===== config.mk =====
export PLATFORM = ihp-sg13g2
export DESIGN_NAME = bus_tx_framer
export DESIGN_NICKNAME = d
export VERILOG_FILES = /design/src/rtl/bus_pkg.sv /design/src/rtl/bus_ack_timer.sv /design/src/rtl/bus_tx_framer.sv
export SDC_FILE = /design/constraint.sdc
export NUM_CORES = 1
export LEC_CHECK = 0
export BUFFER_PORTS_ARGS = -buffer_cell sg13g2_buf_2
export CAP_MARGIN = 20
export CORE_ASPECT_RATIO = 1.75
export CORE_UTILIZATION = 35
export CTS_BUF_LIST = sg13g2_buf_16
export CTS_CLUSTER_DIAMETER = 80
export CTS_CLUSTER_SIZE = 4
export DETAILED_ROUTE_END_ITERATION = 8
export GPL_ROUTABILITY_DRIVEN = 0
export GPL_TIMING_DRIVEN = 0
export PLACE_DENSITY = 0.61
export SLEW_MARGIN = 20
export SYNTH_ARGS = -nofsm -noshare
export SYNTH_HDL_FRONTEND = slang
export SYNTH_SLANG_ARGS = --single-unit
export TNS_END_PERCENT = 5

===== constraint.sdc =====
create_clock -name clk -period 2.6 [get_ports clk]
set_input_delay 0.13 -clock clk [delete_from_list [all_inputs] [get_ports clk]]
set_output_delay 0.13 -clock clk [all_outputs]
set_load 0.005 [all_outputs]

===== src/rtl/bus_pkg.sv =====
// Shared definitions for the data_bus send-side framer: FSM states, header layout
// and well-known source IDs.
package bus_pkg;

  typedef enum logic [1:0] {
    IDLE,
    HDR,
    PAYLOAD,
    WAIT_ACK
  } state_t;

  localparam int unsigned HDR_LEN_LSB  = 0;
  localparam int unsigned HDR_LEN_W    = 4;
  localparam int unsigned HDR_DEST_LSB = 4;
  localparam int unsigned HDR_SRC_LSB  = 6;

  localparam logic [1:0] SRC_AES  = 2'b00;
  localparam logic [1:0] SRC_SHA  = 2'b01;
  localparam logic [1:0] SRC_CTRL = 2'b11;

  function automatic logic [7:0] make_header(input logic [1:0] src,
                                             input logic [1:0] dest,
                                             input logic [3:0] len_m1);
    logic [7:0] h;
    h = '0;
    h[HDR_SRC_LSB  +: 2]         = src;
    h[HDR_DEST_LSB +: 2]         = dest;
    h[HDR_LEN_LSB  +: HDR_LEN_W] = len_m1;
    return h;
  endfunction

endpackage


===== src/rtl/bus_ack_timer.sv =====
// Loadable up-counter used to time the wait for a bus acknowledge; flags expiry
// when the count reaches LIMIT-1.
module bus_ack_timer #(
  parameter int unsigned WIDTH = 8,
  parameter int unsigned LIMIT = 15
) (
  input  logic             clk,
  input  logic             rst,
  input  logic             clr,
  input  logic             load,
  input  logic [WIDTH-1:0] load_val,
  input  logic             en,
  output logic             expired
);

  logic [WIDTH-1:0] count;

  always_ff @(posedge clk) begin
    if (rst || clr) begin
      count <= '0;
    end else if (load) begin
      count <= load_val;
    end else if (en) begin
      count <= count + 1'b1;
    end
  end

  assign expired = (count == WIDTH'(LIMIT - 1));

endmodule


===== src/rtl/bus_tx_framer.sv =====
// Frames one upstream word as header + payload bytes onto the data_bus send side,
// waits for the bus ack and retransmits on timeout up to MAX_RETRY times.
module bus_tx_framer
  import bus_pkg::*;
#(
  parameter int unsigned NUM_BYTES   = 4,
  parameter int unsigned ACK_TIMEOUT = 15,
  parameter int unsigned MAX_RETRY   = 3
) (
  input  logic                   clk,
  input  logic                   rst,
  input  logic [1:0]             src_id,
  input  logic                   in_valid,
  output logic                   in_ready,
  input  logic [8*NUM_BYTES-1:0] in_data,
  input  logic [1:0]             in_dest,
  output logic                   send_valid,
  output logic [7:0]             send_data,
  input  logic                   send_ready,
  input  logic                   ack,
  output logic                   busy,
  output logic                   done,
  output logic                   err
);

  localparam int unsigned      IDX_W     = (NUM_BYTES > 1) ? $clog2(NUM_BYTES) : 1;
  localparam logic [IDX_W-1:0] IDX_LAST  = IDX_W'(NUM_BYTES - 1);
  localparam logic [3:0]       LEN_M1    = 4'(NUM_BYTES - 1);
  localparam logic [2:0]       RETRY_MAX = 3'(MAX_RETRY);

  state_t state, next_state;

  logic [8*NUM_BYTES-1:0] word_q;
  logic [7:0]             word_bytes [NUM_BYTES];
  logic [1:0]             dest_q;
  logic [1:0]             hdr_dest;
  logic [IDX_W-1:0]       idx_q, idx_d;
  logic [2:0]             retry_q;

  logic accept, xfer, timer_expired, timeout, retry_ok;
  logic timer_clr, timer_en;

  logic       in_ready_d, busy_d, send_valid_d, done_d, err_d;
  logic [7:0] send_data_d;

  assign accept   = in_valid && in_ready;
  assign xfer     = send_valid && send_ready;
  assign timeout  = (state == WAIT_ACK) && !ack && timer_expired;
  assign retry_ok = (retry_q < RETRY_MAX);

  always_comb begin
    for (int unsigned i = 0; i < NUM_BYTES; i++) begin
      word_bytes[i] = word_q[8*i +: 8];
    end
  end

  // State register
  always_ff @(posedge clk) begin
    if (rst) begin
      state <= IDLE;
    end else begin
      state <= next_state;
    end
  end

  // Next-state logic
  always_comb begin
    next_state = state;
    case (state)
      IDLE:     if (accept) next_state = HDR;
      HDR:      if (xfer) next_state = PAYLOAD;
      PAYLOAD:  if (xfer && (idx_q == '0)) next_state = WAIT_ACK;
      WAIT_ACK: begin
        if (ack) begin
          next_state = IDLE;
        end else if (timer_expired) begin
          next_state = retry_ok ? HDR : IDLE;
        end
      end
      default:  next_state = IDLE;
    endcase
  end

  always_comb begin
    idx_d = idx_q;
    if ((state == HDR) && xfer) begin
      idx_d = IDX_LAST;
    end else if ((state == PAYLOAD) && xfer && (idx_q != '0)) begin
      idx_d = idx_q - 1'b1;
    end
  end

  always_ff @(posedge clk) begin
    if (rst) begin
      word_q  <= '0;
      dest_q  <= '0;
      idx_q   <= '0;
      retry_q <= '0;
    end else begin
      if ((state == IDLE) && accept) begin
        word_q  <= in_data;
        dest_q  <= in_dest;
        retry_q <= '0;
      end else if (timeout && retry_ok) begin
        retry_q <= retry_q + 1'b1;
      end
      idx_q <= idx_d;
    end
  end

  // Outputs are registered, so the header is built while the word is still on
  // the input bus; dest_q only becomes valid on the same edge.
  assign hdr_dest = (state == IDLE) ? in_dest : dest_q;

  // Output logic
  always_comb begin
    in_ready_d   = (next_state == IDLE);
    busy_d       = !in_ready_d;
    send_valid_d = 1'b0;
    send_data_d  = '0;
    done_d       = (state == WAIT_ACK) && ack;
    err_d        = timeout && !retry_ok;
    case (next_state)
      HDR: begin
        send_valid_d = 1'b1;
        send_data_d  = (state == HDR) ? send_data : make_header(src_id, hdr_dest, LEN_M1);
      end
      PAYLOAD: begin
        send_valid_d = 1'b1;
        send_data_d  = word_bytes[idx_d];
      end
      default: ;
    endcase
  end

  always_ff @(posedge clk) begin
    if (rst) begin
      in_ready   <= 1'b0;
      busy       <= 1'b0;
      send_valid <= 1'b0;
      send_data  <= '0;
      done       <= 1'b0;
      err        <= 1'b0;
    end else begin
      in_ready   <= in_ready_d;
      busy       <= busy_d;
      send_valid <= send_valid_d;
      send_data  <= send_data_d;
      done       <= done_d;
      err        <= err_d;
    end
  end

  assign timer_clr = (state == PAYLOAD) && (next_state == WAIT_ACK);
  assign timer_en  = (state == WAIT_ACK);

  bus_ack_timer #(
    .WIDTH (8),
    .LIMIT (ACK_TIMEOUT)
  ) u_ack_timer (
    .clk      (clk),
    .rst      (rst),
    .clr      (timer_clr),
    .load     (1'b0),
    .load_val (8'd0),
    .en       (timer_en),
    .expired  (timer_expired)
  );

endmodule


-- Word-level counts from Yosys, hierarchy flattened
Index checks and enable logic that the tools add are counted.
Widths: inputs -> output; s select.
- register bits after elaboration: 62
- input port bits: 41
- logic and storage cells: 65
- $add $sub $neg: 3
- magnitude comparators: 2
- eq/ne operators: 8
- mux-type cells: 16
- bitwise gates (word level): 1
- reduce and logical (&&, ||, !) cells: 23
- operators by type and width (kind ; number):
    $mux 8 ; 3
    $bmux 8 s2 ; 1
    $mux 2 ; 8
    $pmux 8 s2 ; 1
    $logic_and 1x1->1 ; 13
    $add 8x1->8 const B ; 1
    $eq 2x2->1 const B ; 4
    $eq 8x4->1 const B ; 1
    $pmux 2 s4 ; 1
    $logic_not 2->1 ; 3
    $eq 2x1->1 const B ; 2
    $reduce_or 2->1 ; 2
    $add 3x1->3 const B ; 1
    $ge 3x3->1 const B ; 1
    $logic_not 1->1 ; 3
    $lt 3x2->1 const B ; 1
    $not 2->3 ; 1
    $mux 1 ; 2
    $ne 2x2->1 const B ; 1
    $reduce_bool 2->1 ; 1
    $sub 2x1->2 const B ; 1
    $logic_or 1x1->1 ; 1

-- Logic depth before layout (Yosys ltp)
Gate-level depths: netlist of the first run.
- depth after elaboration: 10
- gate-level depth with buffers: 8

-- By module
Synthesis of the first run repeated with hierarchy kept, for this count alone.
- cells, all modules: 323
- area total of the unflattened synthesis: 5546.3 µm²
- by module, submodules not included (module ; instances ; cells each ; area an instance (µm²)):
    bus_tx_framer ; 1 ; 267 ; 4673.6
    bus_ack_timer ; 1 ; 56 ; 872.7

-- Worst setup path before layout of the first run
OpenSTA, ideal clock, no wires.
- kind: register to register
- from: register u_ack_timer.count[5]
- to: register send_data[6]
- arrival time: 1126 ps
- setup slack: 1346 ps
- cell stages (with the launch flop): 8
- path buffers: 1
- cell sequence: dfrbpq_1 > or2_2 > or4_1 > a221oi_1 > and2_1 > buf_8 > a221oi_1 > nor3_2
- word-level cells in the longest chain between the ends: 6
- elaborated cells on any way between the ends: 8
- ends and longest elaborated chain (item ; RTL line ; text):
    start: declaration ; bus_ack_timer.sv:16 ; logic [WIDTH-1:0] count;
    start signal: assignment ; bus_ack_timer.sv:22 ; count <= load_val;
    start signal: assignment ; bus_ack_timer.sv:24 ; count <= count + 1'b1;
    $eq 8x4->1 (*) ; bus_ack_timer.sv:28 ; assign expired = (count == WIDTH'(LIMIT - 1));
    $mux 2 (*) ; bus_tx_framer.sv:76 ; end else if (timer_expired) begin
    $mux 2 (*) ; bus_tx_framer.sv:74 ; if (ack) begin
    $pmux 2 s4 (*) ; bus_tx_framer.sv:69 ; case (state)
    $eq 2x2->1 or $eq 2x1->1 (tied branches) ; bus_tx_framer.sv:123 ; case (next_state)
    $pmux 8 s2 or $ne 2x2->1 (tied branches) ; -- ;
    end signal: assignment ; bus_tx_framer.sv:148 ; send_data <= send_data_d;
    end: declaration ; bus_tx_framer.sv:18 ; output logic [7:0] send_data,
Every way passes the cells marked *; elsewhere a longest branch is shown, timed or not.
A chain may end at the register's enable or synchronous reset.

-- Worst setup path in the final report of the first run
- from: register send_valid
- to: register send_data[5]
- word-level cells in the longest chain between the ends: 10
- elaborated cells on any way between the ends: 18
- ends and longest elaborated chain (item ; RTL line ; text):
    start: declaration ; bus_tx_framer.sv:17 ; output logic send_valid,
    start signal: assignment ; bus_tx_framer.sv:147 ; send_valid <= send_valid_d;
    $logic_and 1x1->1 (*) ; bus_tx_framer.sv:47 ; assign xfer = send_valid && send_ready;
    $logic_and 1x1->1 (2 in a row) ; bus_tx_framer.sv:88 ; end else if ((state == PAYLOAD) && xfer && (idx_q != '0)) begin
    $mux 2 ; bus_tx_framer.sv:88 ;
    $mux 2 ; bus_tx_framer.sv:86 ; if ((state == HDR) && xfer) begin
    $not 2->3 (not written as such) ; bus_tx_framer.sv:130 ; send_data_d = word_bytes[idx_d];
    $bmux 8 s2 ; bus_tx_framer.sv:130 ;
    $mux 8 (not written as such) (2 in a row) ; bus_tx_framer.sv:130 ;
    $pmux 8 s2 ; bus_tx_framer.sv:123 ;
Every way passes the cells marked *; elsewhere a longest branch is shown, timed or not. The select of a mux whose other input is x is not followed.

==> results.txt, run 1 <==
status: complete, but fails checks
violated checks: fanout limit
Cell Rows: 43
post-synthesis cell type count: 30
aggregate global routing overflow: 0
pins over their slew limit: 0
# setup viols final: 0
clk sink count: 62
n_taps: 0
critical path class: flop to flop
Yosys top cell area share: 0.557
final WL: 11.5 mm
Least-Margin Pin Slew: 410 ps
number of H-tree levels: 4
Post CTS Setup Buffer Count: 0
pins over their fanout limit: 1
Placed Area: 6500 µm²
worst r2r dst: send_data[5]$_SDFFE_PP0P_
final antenna-violating net count: 0
Post-route DRC: 0
RSZ-0062 raised after global routing: false
cell area after synthesis: 5450 µm²
Top Family by Delay on Critical Path: buffers and inverters
hold_ws: 42.9 ps
Avg Cell Area, Syn: 18.1 µm²
min-delay src: rst
initial antenna violation count: 0
post-DP HPWL: 9.35 mm
cells along the critical path: nand2_1 -> o21ai_1 -> and2_1 -> buf_4 -> buf_1 -> mux4_1 -> a221oi_1 -> nor3_2
Layout area overhead: 33.5%
Die Height: 200 µm
Reg2Reg Depth: 8
Final Critical Period: 1780 ps
Hold EP: err$_SDFF_PP0_
CTS max path bufs: 2
Synth area leaders: dfrbpq_1 (56%), nand2_1 (10%), a21oi_1 (6.7%), mux4_1 (5.6%), nor2_1 (3.5%)
final net count: 493
Core Region: 15300 µm²
Critical Path Slowest Stage Cell: mux4_1
Lkg Pwr: 0.540 µW
largest net degree at the start of global routing: 17
design area: 7280 µm²
critical path endpoint category: flop
Fmax: 562 MHz
1st-iter DRT viols: 100
max_cap viols: 0
clk_skew: 9.22 ps
drt pass-1 iters: 4
reg-to-reg startpoint: send_valid$_SDFF_PP0_
ratio of cells with drive above 1 in the final layout: 0.184
total negative slack: 0 ps
final worst-path cycle share: 0.685
Final Hold Viols: 0
Seq/Total Area, Yosys: 0.557
relative slew slack: 0.837
post_cts resized: 0
Root Buffer: buf_16
diode count: 0
worst hold path class: input port to flop
Hold Path Stages: 2
CP Launch Type: flop
Port Buffer Count: 52
Synth Register Bits: 62
Worst-Skew Late Latency: 220 ps
arrival time worst endpoint: 1860 ps
VDD IR max: 5.02 mV
maximum fanout along the worst path: 8
Worst path max stage delay: 340 ps
die width: 129 µm
Worst EP required: 2680 ps
Syn. warnings: 1
Clock transition at path regs: 20 ps
cts-stage hold buffer count: 0
vias per std cell: 5.41
CTS tree: done
Buf/Inv on CP: 2
starting density of the core: 0.357
drt wl/cell: 25.5 µm
I/O pin total: 54
Syn Inst Count: 302
Via Count: 2446
die footprint: 25900 µm²
vias in the first global route: 2660
total track usage: 0.0666
first-pass GRT wire length: 17.9 mm
r2r setup slk: 820 ps
dominant cell type by area after synthesis: dfrbpq_1
TritonCTS Buffers: 17
Pwr Density: 391 nW/µm²
## metal layers
metal	part of all wire	vias up	GRT usage	routed length, µm
Metal1	-	1332	-	-
Metal4	0.038	0	0.00693	434
Metal5	0	-	0	0
Metal3	0.37	41	0.0887	4290
Metal2	0.59	1073	0.181	6790
## power by group
part | switching (µW) | total [µW] | internal (µW)
clock network | 337 | 1280 | 942
registers | 16.6 | 1370 | 1360
logic | 111 | 197 | 86.1
total | 464 | 2850 | 2390
## cells in the mapped netlist
cell type / n
o21ai_1: 3
or2_2: 1
mux2_1: 2
nor2_2: 1
xnor2_1: 3
dfrbpq_1: 62
a21oi_1: 40
nor3_1: 9
a22oi_1: 3
inv_1: 6
tiehi: 1
nand4_1: 2
buf_8: 5
and2_1: 5
nor2b_1: 6
xor2_1: 6
buf_2: 1
nand3_1: 4
buf_1: 13
nand2b_1: 2
or2_1: 1
nor2_1: 26
nor4_1: 2
buf_4: 2
or4_1: 1
nor3_2: 4
nand2_1: 76
mux4_1: 8
a221oi_1: 6
or3_1: 1
## flip-flops by register name, summed over array words and instances (netlist names)
register,cells
idx_q,2
state,2
busy,1
word_q,32
in_ready,1
dest_q,2
send_data,8
err,1
u_ack_timer.count,8
done,1
send_valid,1
retry_q,3
## worst max path at each step
| stage | from | to | slack, ps | cells past startpoint |
|---|---|---|---|---|
| 2_1_floorplan | u_ack_timer.count[5]$_SDFFE_PP0P_ | send_data[6]$_SDFFE_PP0P_ | 1350 | 7 |
| 3_3_place_gp | u_ack_timer.count[1]$_SDFFE_PP0P_ | send_data[5]$_SDFFE_PP0P_ | 1130 | 6 |
| 3_5_place_dp | send_valid$_SDFF_PP0_ | send_data[5]$_SDFFE_PP0P_ | 820 | 8 |
| 4_1_cts | send_valid$_SDFF_PP0_ | send_data[5]$_SDFFE_PP0P_ | 810 | 8 |
| 5_1_grt | state[1]$_SDFF_PP0_ | send_data[5]$_SDFFE_PP0P_ | 660 | 9 |
| 6_report | send_valid$_SDFF_PP0_ | send_data[5]$_SDFFE_PP0P_ | 820 | 8 |
## layout make-up
class,count,area [µm²]
plain buffers,21,250
clock buffers,17,771
clock inverters,2,10.9
fillers,919,8010
inverters,6,32.7
multi-input cells,212,2120
flip-flops and latches,62,3040
tie cells,62,450
repair buffers,70,602
## layout by cell type, fill, tap and decap left out
master / netlist / routed
a21oi_1: 40 / 40
a221oi_1: 6 / 6
a22oi_1: 3 / 3
and2_1: 5 / 5
buf_1: 13 / 31
buf_16: 0 / 17
buf_2: 1 / 53
buf_4: 2 / 2
buf_8: 5 / 5
dfrbpq_1: 62 / 62
inv_1: 6 / 8
mux2_1: 2 / 2
mux4_1: 8 / 8
nand2_1: 76 / 76
nand2b_1: 2 / 2
nand3_1: 4 / 4
nand4_1: 2 / 2
nor2_1: 26 / 26
nor2_2: 1 / 1
nor2b_1: 6 / 6
nor3_1: 9 / 9
nor3_2: 4 / 4
nor4_1: 2 / 2
o21ai_1: 3 / 3
or2_1: 1 / 1
or2_2: 1 / 1
or3_1: 1 / 1
or4_1: 1 / 1
tiehi: 1 / 62
xnor2_1: 3 / 3
xor2_1: 6 / 6
## cell families after synthesis
| group | after synthesis | share of synthesized area |
|---|---|---|
| AO/OA/AOI/OAI | 52 | 0.0935 |
| multiplexers | 10 | 0.0626 |
| other | 1 | 0.00133 |
| buffers and inverters | 27 | 0.0519 |
| AND/OR/NAND/NOR | 141 | 0.210 |
| flip-flops | 62 | 0.557 |
| XOR/XNOR | 9 | 0.0240 |
## stage by stage
stage          worst slack (ps)  power [µW]  instances  utilization
2_1_floorplan              1350        1490        363            -
3_3_place_gp               1130        1570        415        0.416
3_5_place_dp                815        1580        433        0.425
4_1_cts                     808        2870        452        0.476
5_1_grt                     665        2930        452        0.476
6_report                    820        2850        452        0.476
Note: power is estimated with default switching activity, not from simulation.
==> inputs of run 2 (changes only) <==
Settings changed: PLACE_DENSITY 0.61 to 0.63.
Clock period 2.6 ns to 1.6 ns, I/O delays scaled along.
==> run 2 against run 1 <==
The flow still finishes with violations (fanout limit). Critical path depth rose by 1. Maximum frequency grew 17%. Core utilization increased by 0.98 points. Die area stayed put. Combinational power up 76%. Clock skew decreased by 5.7 ps. Register-to-register slack worse by 740 ps. Highest routed layer is now Metal5.
==> results.txt, run 2 (synthesized netlist as in run 1, its figures left out) <==
status: complete, but fails checks
violated checks: fanout limit
Via Count: 2513
vias in the first global route: 2593
commonest non-fill, non-tap cell in the layout: nand2_1
final net count: 502
Layout area overhead: 36.3%
CP Launch Type: flop
Worst EP required: 1680 ps
drt wl/cell: 25.6 µm
Cell Rows: 43
Regs by FF count: word_q: 32 flops, send_data: 8 flops, u_ack_timer.count: 8 flops
critical path endpoint category: flop
Fillers: 883
1st-iter DRT viols: 123
ratio of cells with drive above 1 in the final layout: 0.213
Final Hold Viols: 0
maximum fanout along the worst path: 8
pins over their fanout limit: 1
relative slew slack: 0.902
Fmax: 656 MHz
CTS tree: done
TritonCTS Buffers: 17
aggregate global routing overflow: 0
placed cell count: 433
CTS max path bufs: 2
post-DP HPWL: 9.38 mm
n_taps: 0
total track usage: 0.0658
max_cap viols: 0
initial antenna violation count: 0
Final Critical Period: 1520 ps
Least-Margin Pin Slew: 246 ps
die footprint: 25900 µm²
commonest non-fill, non-tap cells in the layout: nand2_1 (75), tiehi (62), dfrbpq_1 (61)
RSZ-0062 raised after global routing: true
clk sink count: 62
Largest Register: word_q
# setup viols final: 0
final worst-path cycle share: 0.952
drt pass-1 iters: 4
Worst-Skew Late Latency: 210 ps
final antenna-violating net count: 0
number of H-tree levels: 4
area occupied by multi-input gates: 2130 µm²
vias per std cell: 5.45
Non-Filler Instances: 461
Post-route DRC: 0
Clock transition at path regs: 20 ps
VDD IR max: 4.40 mV
Storage cell area: 3040 µm²
largest net degree at the start of global routing: 17
Lkg Pwr: 0.539 µW
I/O pin total: 54
die width: 129 µm
clk_skew: 3.53 ps
first-pass GRT wire length: 17.7 mm
total negative slack: 0 ps
final WL: 11.8 mm
max FFs per register: 32
diode count: 0
worst hold path class: input port to flop
pins over their slew limit: 0
critical path class: flop to flop
Pwr Density: 628 nW/µm²
Port Buffer Count: 52
Core Region: 15300 µm²
arrival time worst endpoint: 1610 ps
starting density of the core: 0.357
Die Height: 200 µm
Root Buffer: buf_16
run 2: worst paths after layout:
check	depth (start not counted)	from	slack, ps	endpoint
max reg2reg	9	state[0]$_SDFF_PP0_	80	send_data[5]$_SDFFE_PP0P_
max	9	state[0]$_SDFF_PP0_	80	send_data[5]$_SDFFE_PP0P_
min	3	in_data[21]	40	word_q[21]$_SDFFE_PP0P_
min reg2reg	2	word_q[14]$_SDFFE_PP0P_	290	word_q[14]$_SDFFE_PP0P_
run 2: what timing repair did:
action,in CTS,in global routing
setup buffers,1,7
pin swaps,3,6
gates resized for setup,8,14
endpoints found under the hold margin,1,0
hold buffers,1,0
endpoints found under the setup margin,30,26
run 2: critical path: stages (launching register included):
cell and delay, ps:
dfrbpq_1 210, buf_8 100, buf_2 110, nor4_1 210, a221oi_1 110, buf_8 110, buf_8 90, mux4_1 130
a221oi_1 260, nor3_2 70
run 2: where the power goes:
part	switching [µW]	internal [µW]	total [µW]
clock network	556	1530	2090
logic	188	158	346
registers	27.4	2200	2230
run 2: layer usage:
layer | vias to the layer above | routed length, µm | GRT usage
Metal3 | 51 | 4230 | 0.0882
Metal1 | 1346 | - | -
Metal5 | - | 42 | 0
Metal2 | 1107 | 6900 | 0.179
Metal4 | 9 | 623 | 0.00622
run 2: final cells by class:
| type | instances | share of cell area |
|---|---|---|
| clock buffers | 17 | 0.104 |
| inverters | 6 | 0.00440 |
| clock inverters | 2 | 0.00147 |
| plain buffers | 21 | 0.0337 |
| multi-input cells | 212 | 0.287 |
| tie cells | 62 | 0.0606 |
| flip-flops and latches | 62 | 0.409 |
| repair buffers | 79 | 0.100 |
run 2: stage by stage:
step	util	total power [µW]	hold slack [ps]	worst slack [ps]	instance area (µm²)
after global placement	0.416	2540	231	156	6370
after CTS	0.479	4680	17.6	3.50	7320
after detailed placement	0.425	2570	206	-206	6500
final	0.486	4670	39.4	76.2	7430
after floorplan	-	2430	181	346	5890
after global routing	0.486	4800	22.4	-21.9	7430
==> inputs of run 3 (changes only) <==
Settings changed: BUFFER_PORTS_ARGS -buffer_cell sg13g2_buf_2 to -buffer_cell sg13g2_buf_1, CORE_MARGIN set to 20, SLEW_MARGIN 20 to 10.
==> run 3 against run 2 <==
Final cell count shrank 1.5%. Combinational power is 8.7% lower. Clock skew increased by 4.8 ps. Wire length fell by 2.5%. Cell area is 2.5% lower. Highest routed layer is now Metal4. Clock power about the same. Register-to-register slack worse by 20 ps. Flip-flop and latch count stayed put. Via count is 2.9% lower. Largest cell class unchanged. The run still ends with fanout limit unresolved. Total power shrank 0.57%. Core utilization shrank 0.070 points.
==> results.txt, run 3 (synthesized netlist as in run 1, its figures left out) <==
Final Hold Viols: 0
hold_ws: 27.0 ps
aggregate global routing overflow: 0
critical path class: flop to flop
largest net degree at the start of global routing: 17
Final Total Pwr: 4640 µW
Hold Path Stages: 3
Largest Register: word_q
drt wl/cell: 25.3 µm
final net count: 495
Fmax: 647 MHz
drt pass-1 iters: 4
worst hold path class: input port to flop
1st-iter DRT viols: 111
Die Height: 205 µm
number of H-tree levels: 4
starting density of the core: 0.365
first-pass GRT wire length: 17.8 mm
final worst-path cycle share: 0.966
Buf/Inv on CP: 4
violated checks: fanout limit
Critical path origin: state[1]$_SDFF_PP0_
final antenna-violating net count: 0
CTS max path bufs: 2
diode count: 0
Top Family by Delay on Critical Path: compound AO/OA/AOI/OAI gates
Cell Rows: 42
Regs by FF count: word_q: 32 flops, send_data: 8 flops, u_ack_timer.count: 8 flops
I/O pin total: 54
total track usage: 0.0618
VDD IR max: 8.55 mV
n_taps: 0
die footprint: 27600 µm²
arrival time worst endpoint: 1630 ps
RSZ-0062 raised after global routing: true
pins over their slew limit: 0
commonest non-fill, non-tap cell in the layout: nand2_1
TritonCTS Buffers: 17
initial antenna violation count: 0
Reg2Reg Depth: 9
Pwr Density: 640 nW/µm²
reg-to-reg startpoint: state[1]$_SDFF_PP0_
maximum fanout along the worst path: 8
Worst path max stage delay: 220 ps
post-DP HPWL: 9.34 mm
relative slew slack: 0.892
vias in the first global route: 2647
max_cap viols: 0
pins over their fanout limit: 1
critical path endpoint category: flop
Lkg Pwr: 0.520 µW
Least-Margin Pin Slew: 271 ps
CP Launch Type: flop
clk_skew: 8.37 ps
vias per std cell: 5.37
Layout area overhead: 32.9%
Via Count: 2439
Critical Path Stages: 9
status: complete, but fails checks
Root Buffer: buf_16
Core Region: 14900 µm²
min-delay src: in_data[16]
cells along the critical path: buf_4 -> buf_2 -> o21ai_1 -> a221oi_1 -> buf_8 -> buf_4 -> mux4_1 -> a221oi_1 -> nor3_2
Worst-Skew Late Latency: 210 ps
Clock transition at path regs: 20 ps
clk sink count: 62
CTS tree: done
# setup viols final: 0
Port Buffer Count: 52
max FFs per register: 32
commonest non-fill, non-tap cells in the layout: nand2_1 (76), buf_1 (72), dfrbpq_1 (62), tiehi (62), a21oi_1 (40)
fin util: 0.485
Final Critical Period: 1550 ps
final WL: 11.5 mm
ratio of cells with drive above 1 in the final layout: 0.0947
r2r setup slk: 50 ps
Post-route DRC: 0
die width: 134 µm
Critical Path Slowest Stage Cell: a221oi_1
Worst EP required: 1690 ps
## run 3: repair_timing
action / CTS / global route
endpoints found under the hold margin: 1 / 0
resized for setup: 7 / 8
hold buffers: 1 / 0
setup buffers: 1 / 0
pin swaps: 4 / 1
setup endpoints to repair: 30 / 30
## run 3: worst paths after layout
check	end
max	send_data[4]$_SDFFE_PP0P_
min	word_q[16]$_SDFFE_PP0P_
max reg2reg	send_data[4]$_SDFFE_PP0P_
min reg2reg	retry_q[1]$_SDFFE_PP0P_
## run 3: where the power goes
group          total, µW  switching [µW]  internal, µW
registers           2230            26.6          2200
clock network       2090             561          1530
logic                316             182           134
## run 3: per-stage QoR
step	cells	area, µm²	TNS (ps)	setup WS, ps
after global placement	415	6270	0	110
after floorplan	363	5890	0	346
after detailed placement	433	6400	-970	-156
after global routing	454	7250	-114	-66.1
final	454	7250	0	54.7
after CTS	454	7220	0	18.8
## run 3: routing by layer
metal,global-route usage,vias to the layer above,wire length [µm]
Metal3,0.0824,51,4210
Metal1,-,1321,-
Metal2,0.169,1067,6850
Metal5,0,-,0
Metal4,0.00661,0,431
## run 3: cell type report
| class | instances | area [µm²] |
|---|---|---|
| fill | 879 | 7690 |
| inverter | 6 | 32.7 |
| buffer | 21 | 250 |
| multi-input combinational | 212 | 2120 |
| timing repair buffer | 72 | 570 |
| tie | 62 | 450 |
| clock buffer | 17 | 771 |
| sequential | 62 | 3040 |
| clock inverter | 2 | 10.9 |
## run 3: tightest hold or removal path: stages
cell     delay [ps]
buf_1            50
nand2_1          30
a21oi_1          50
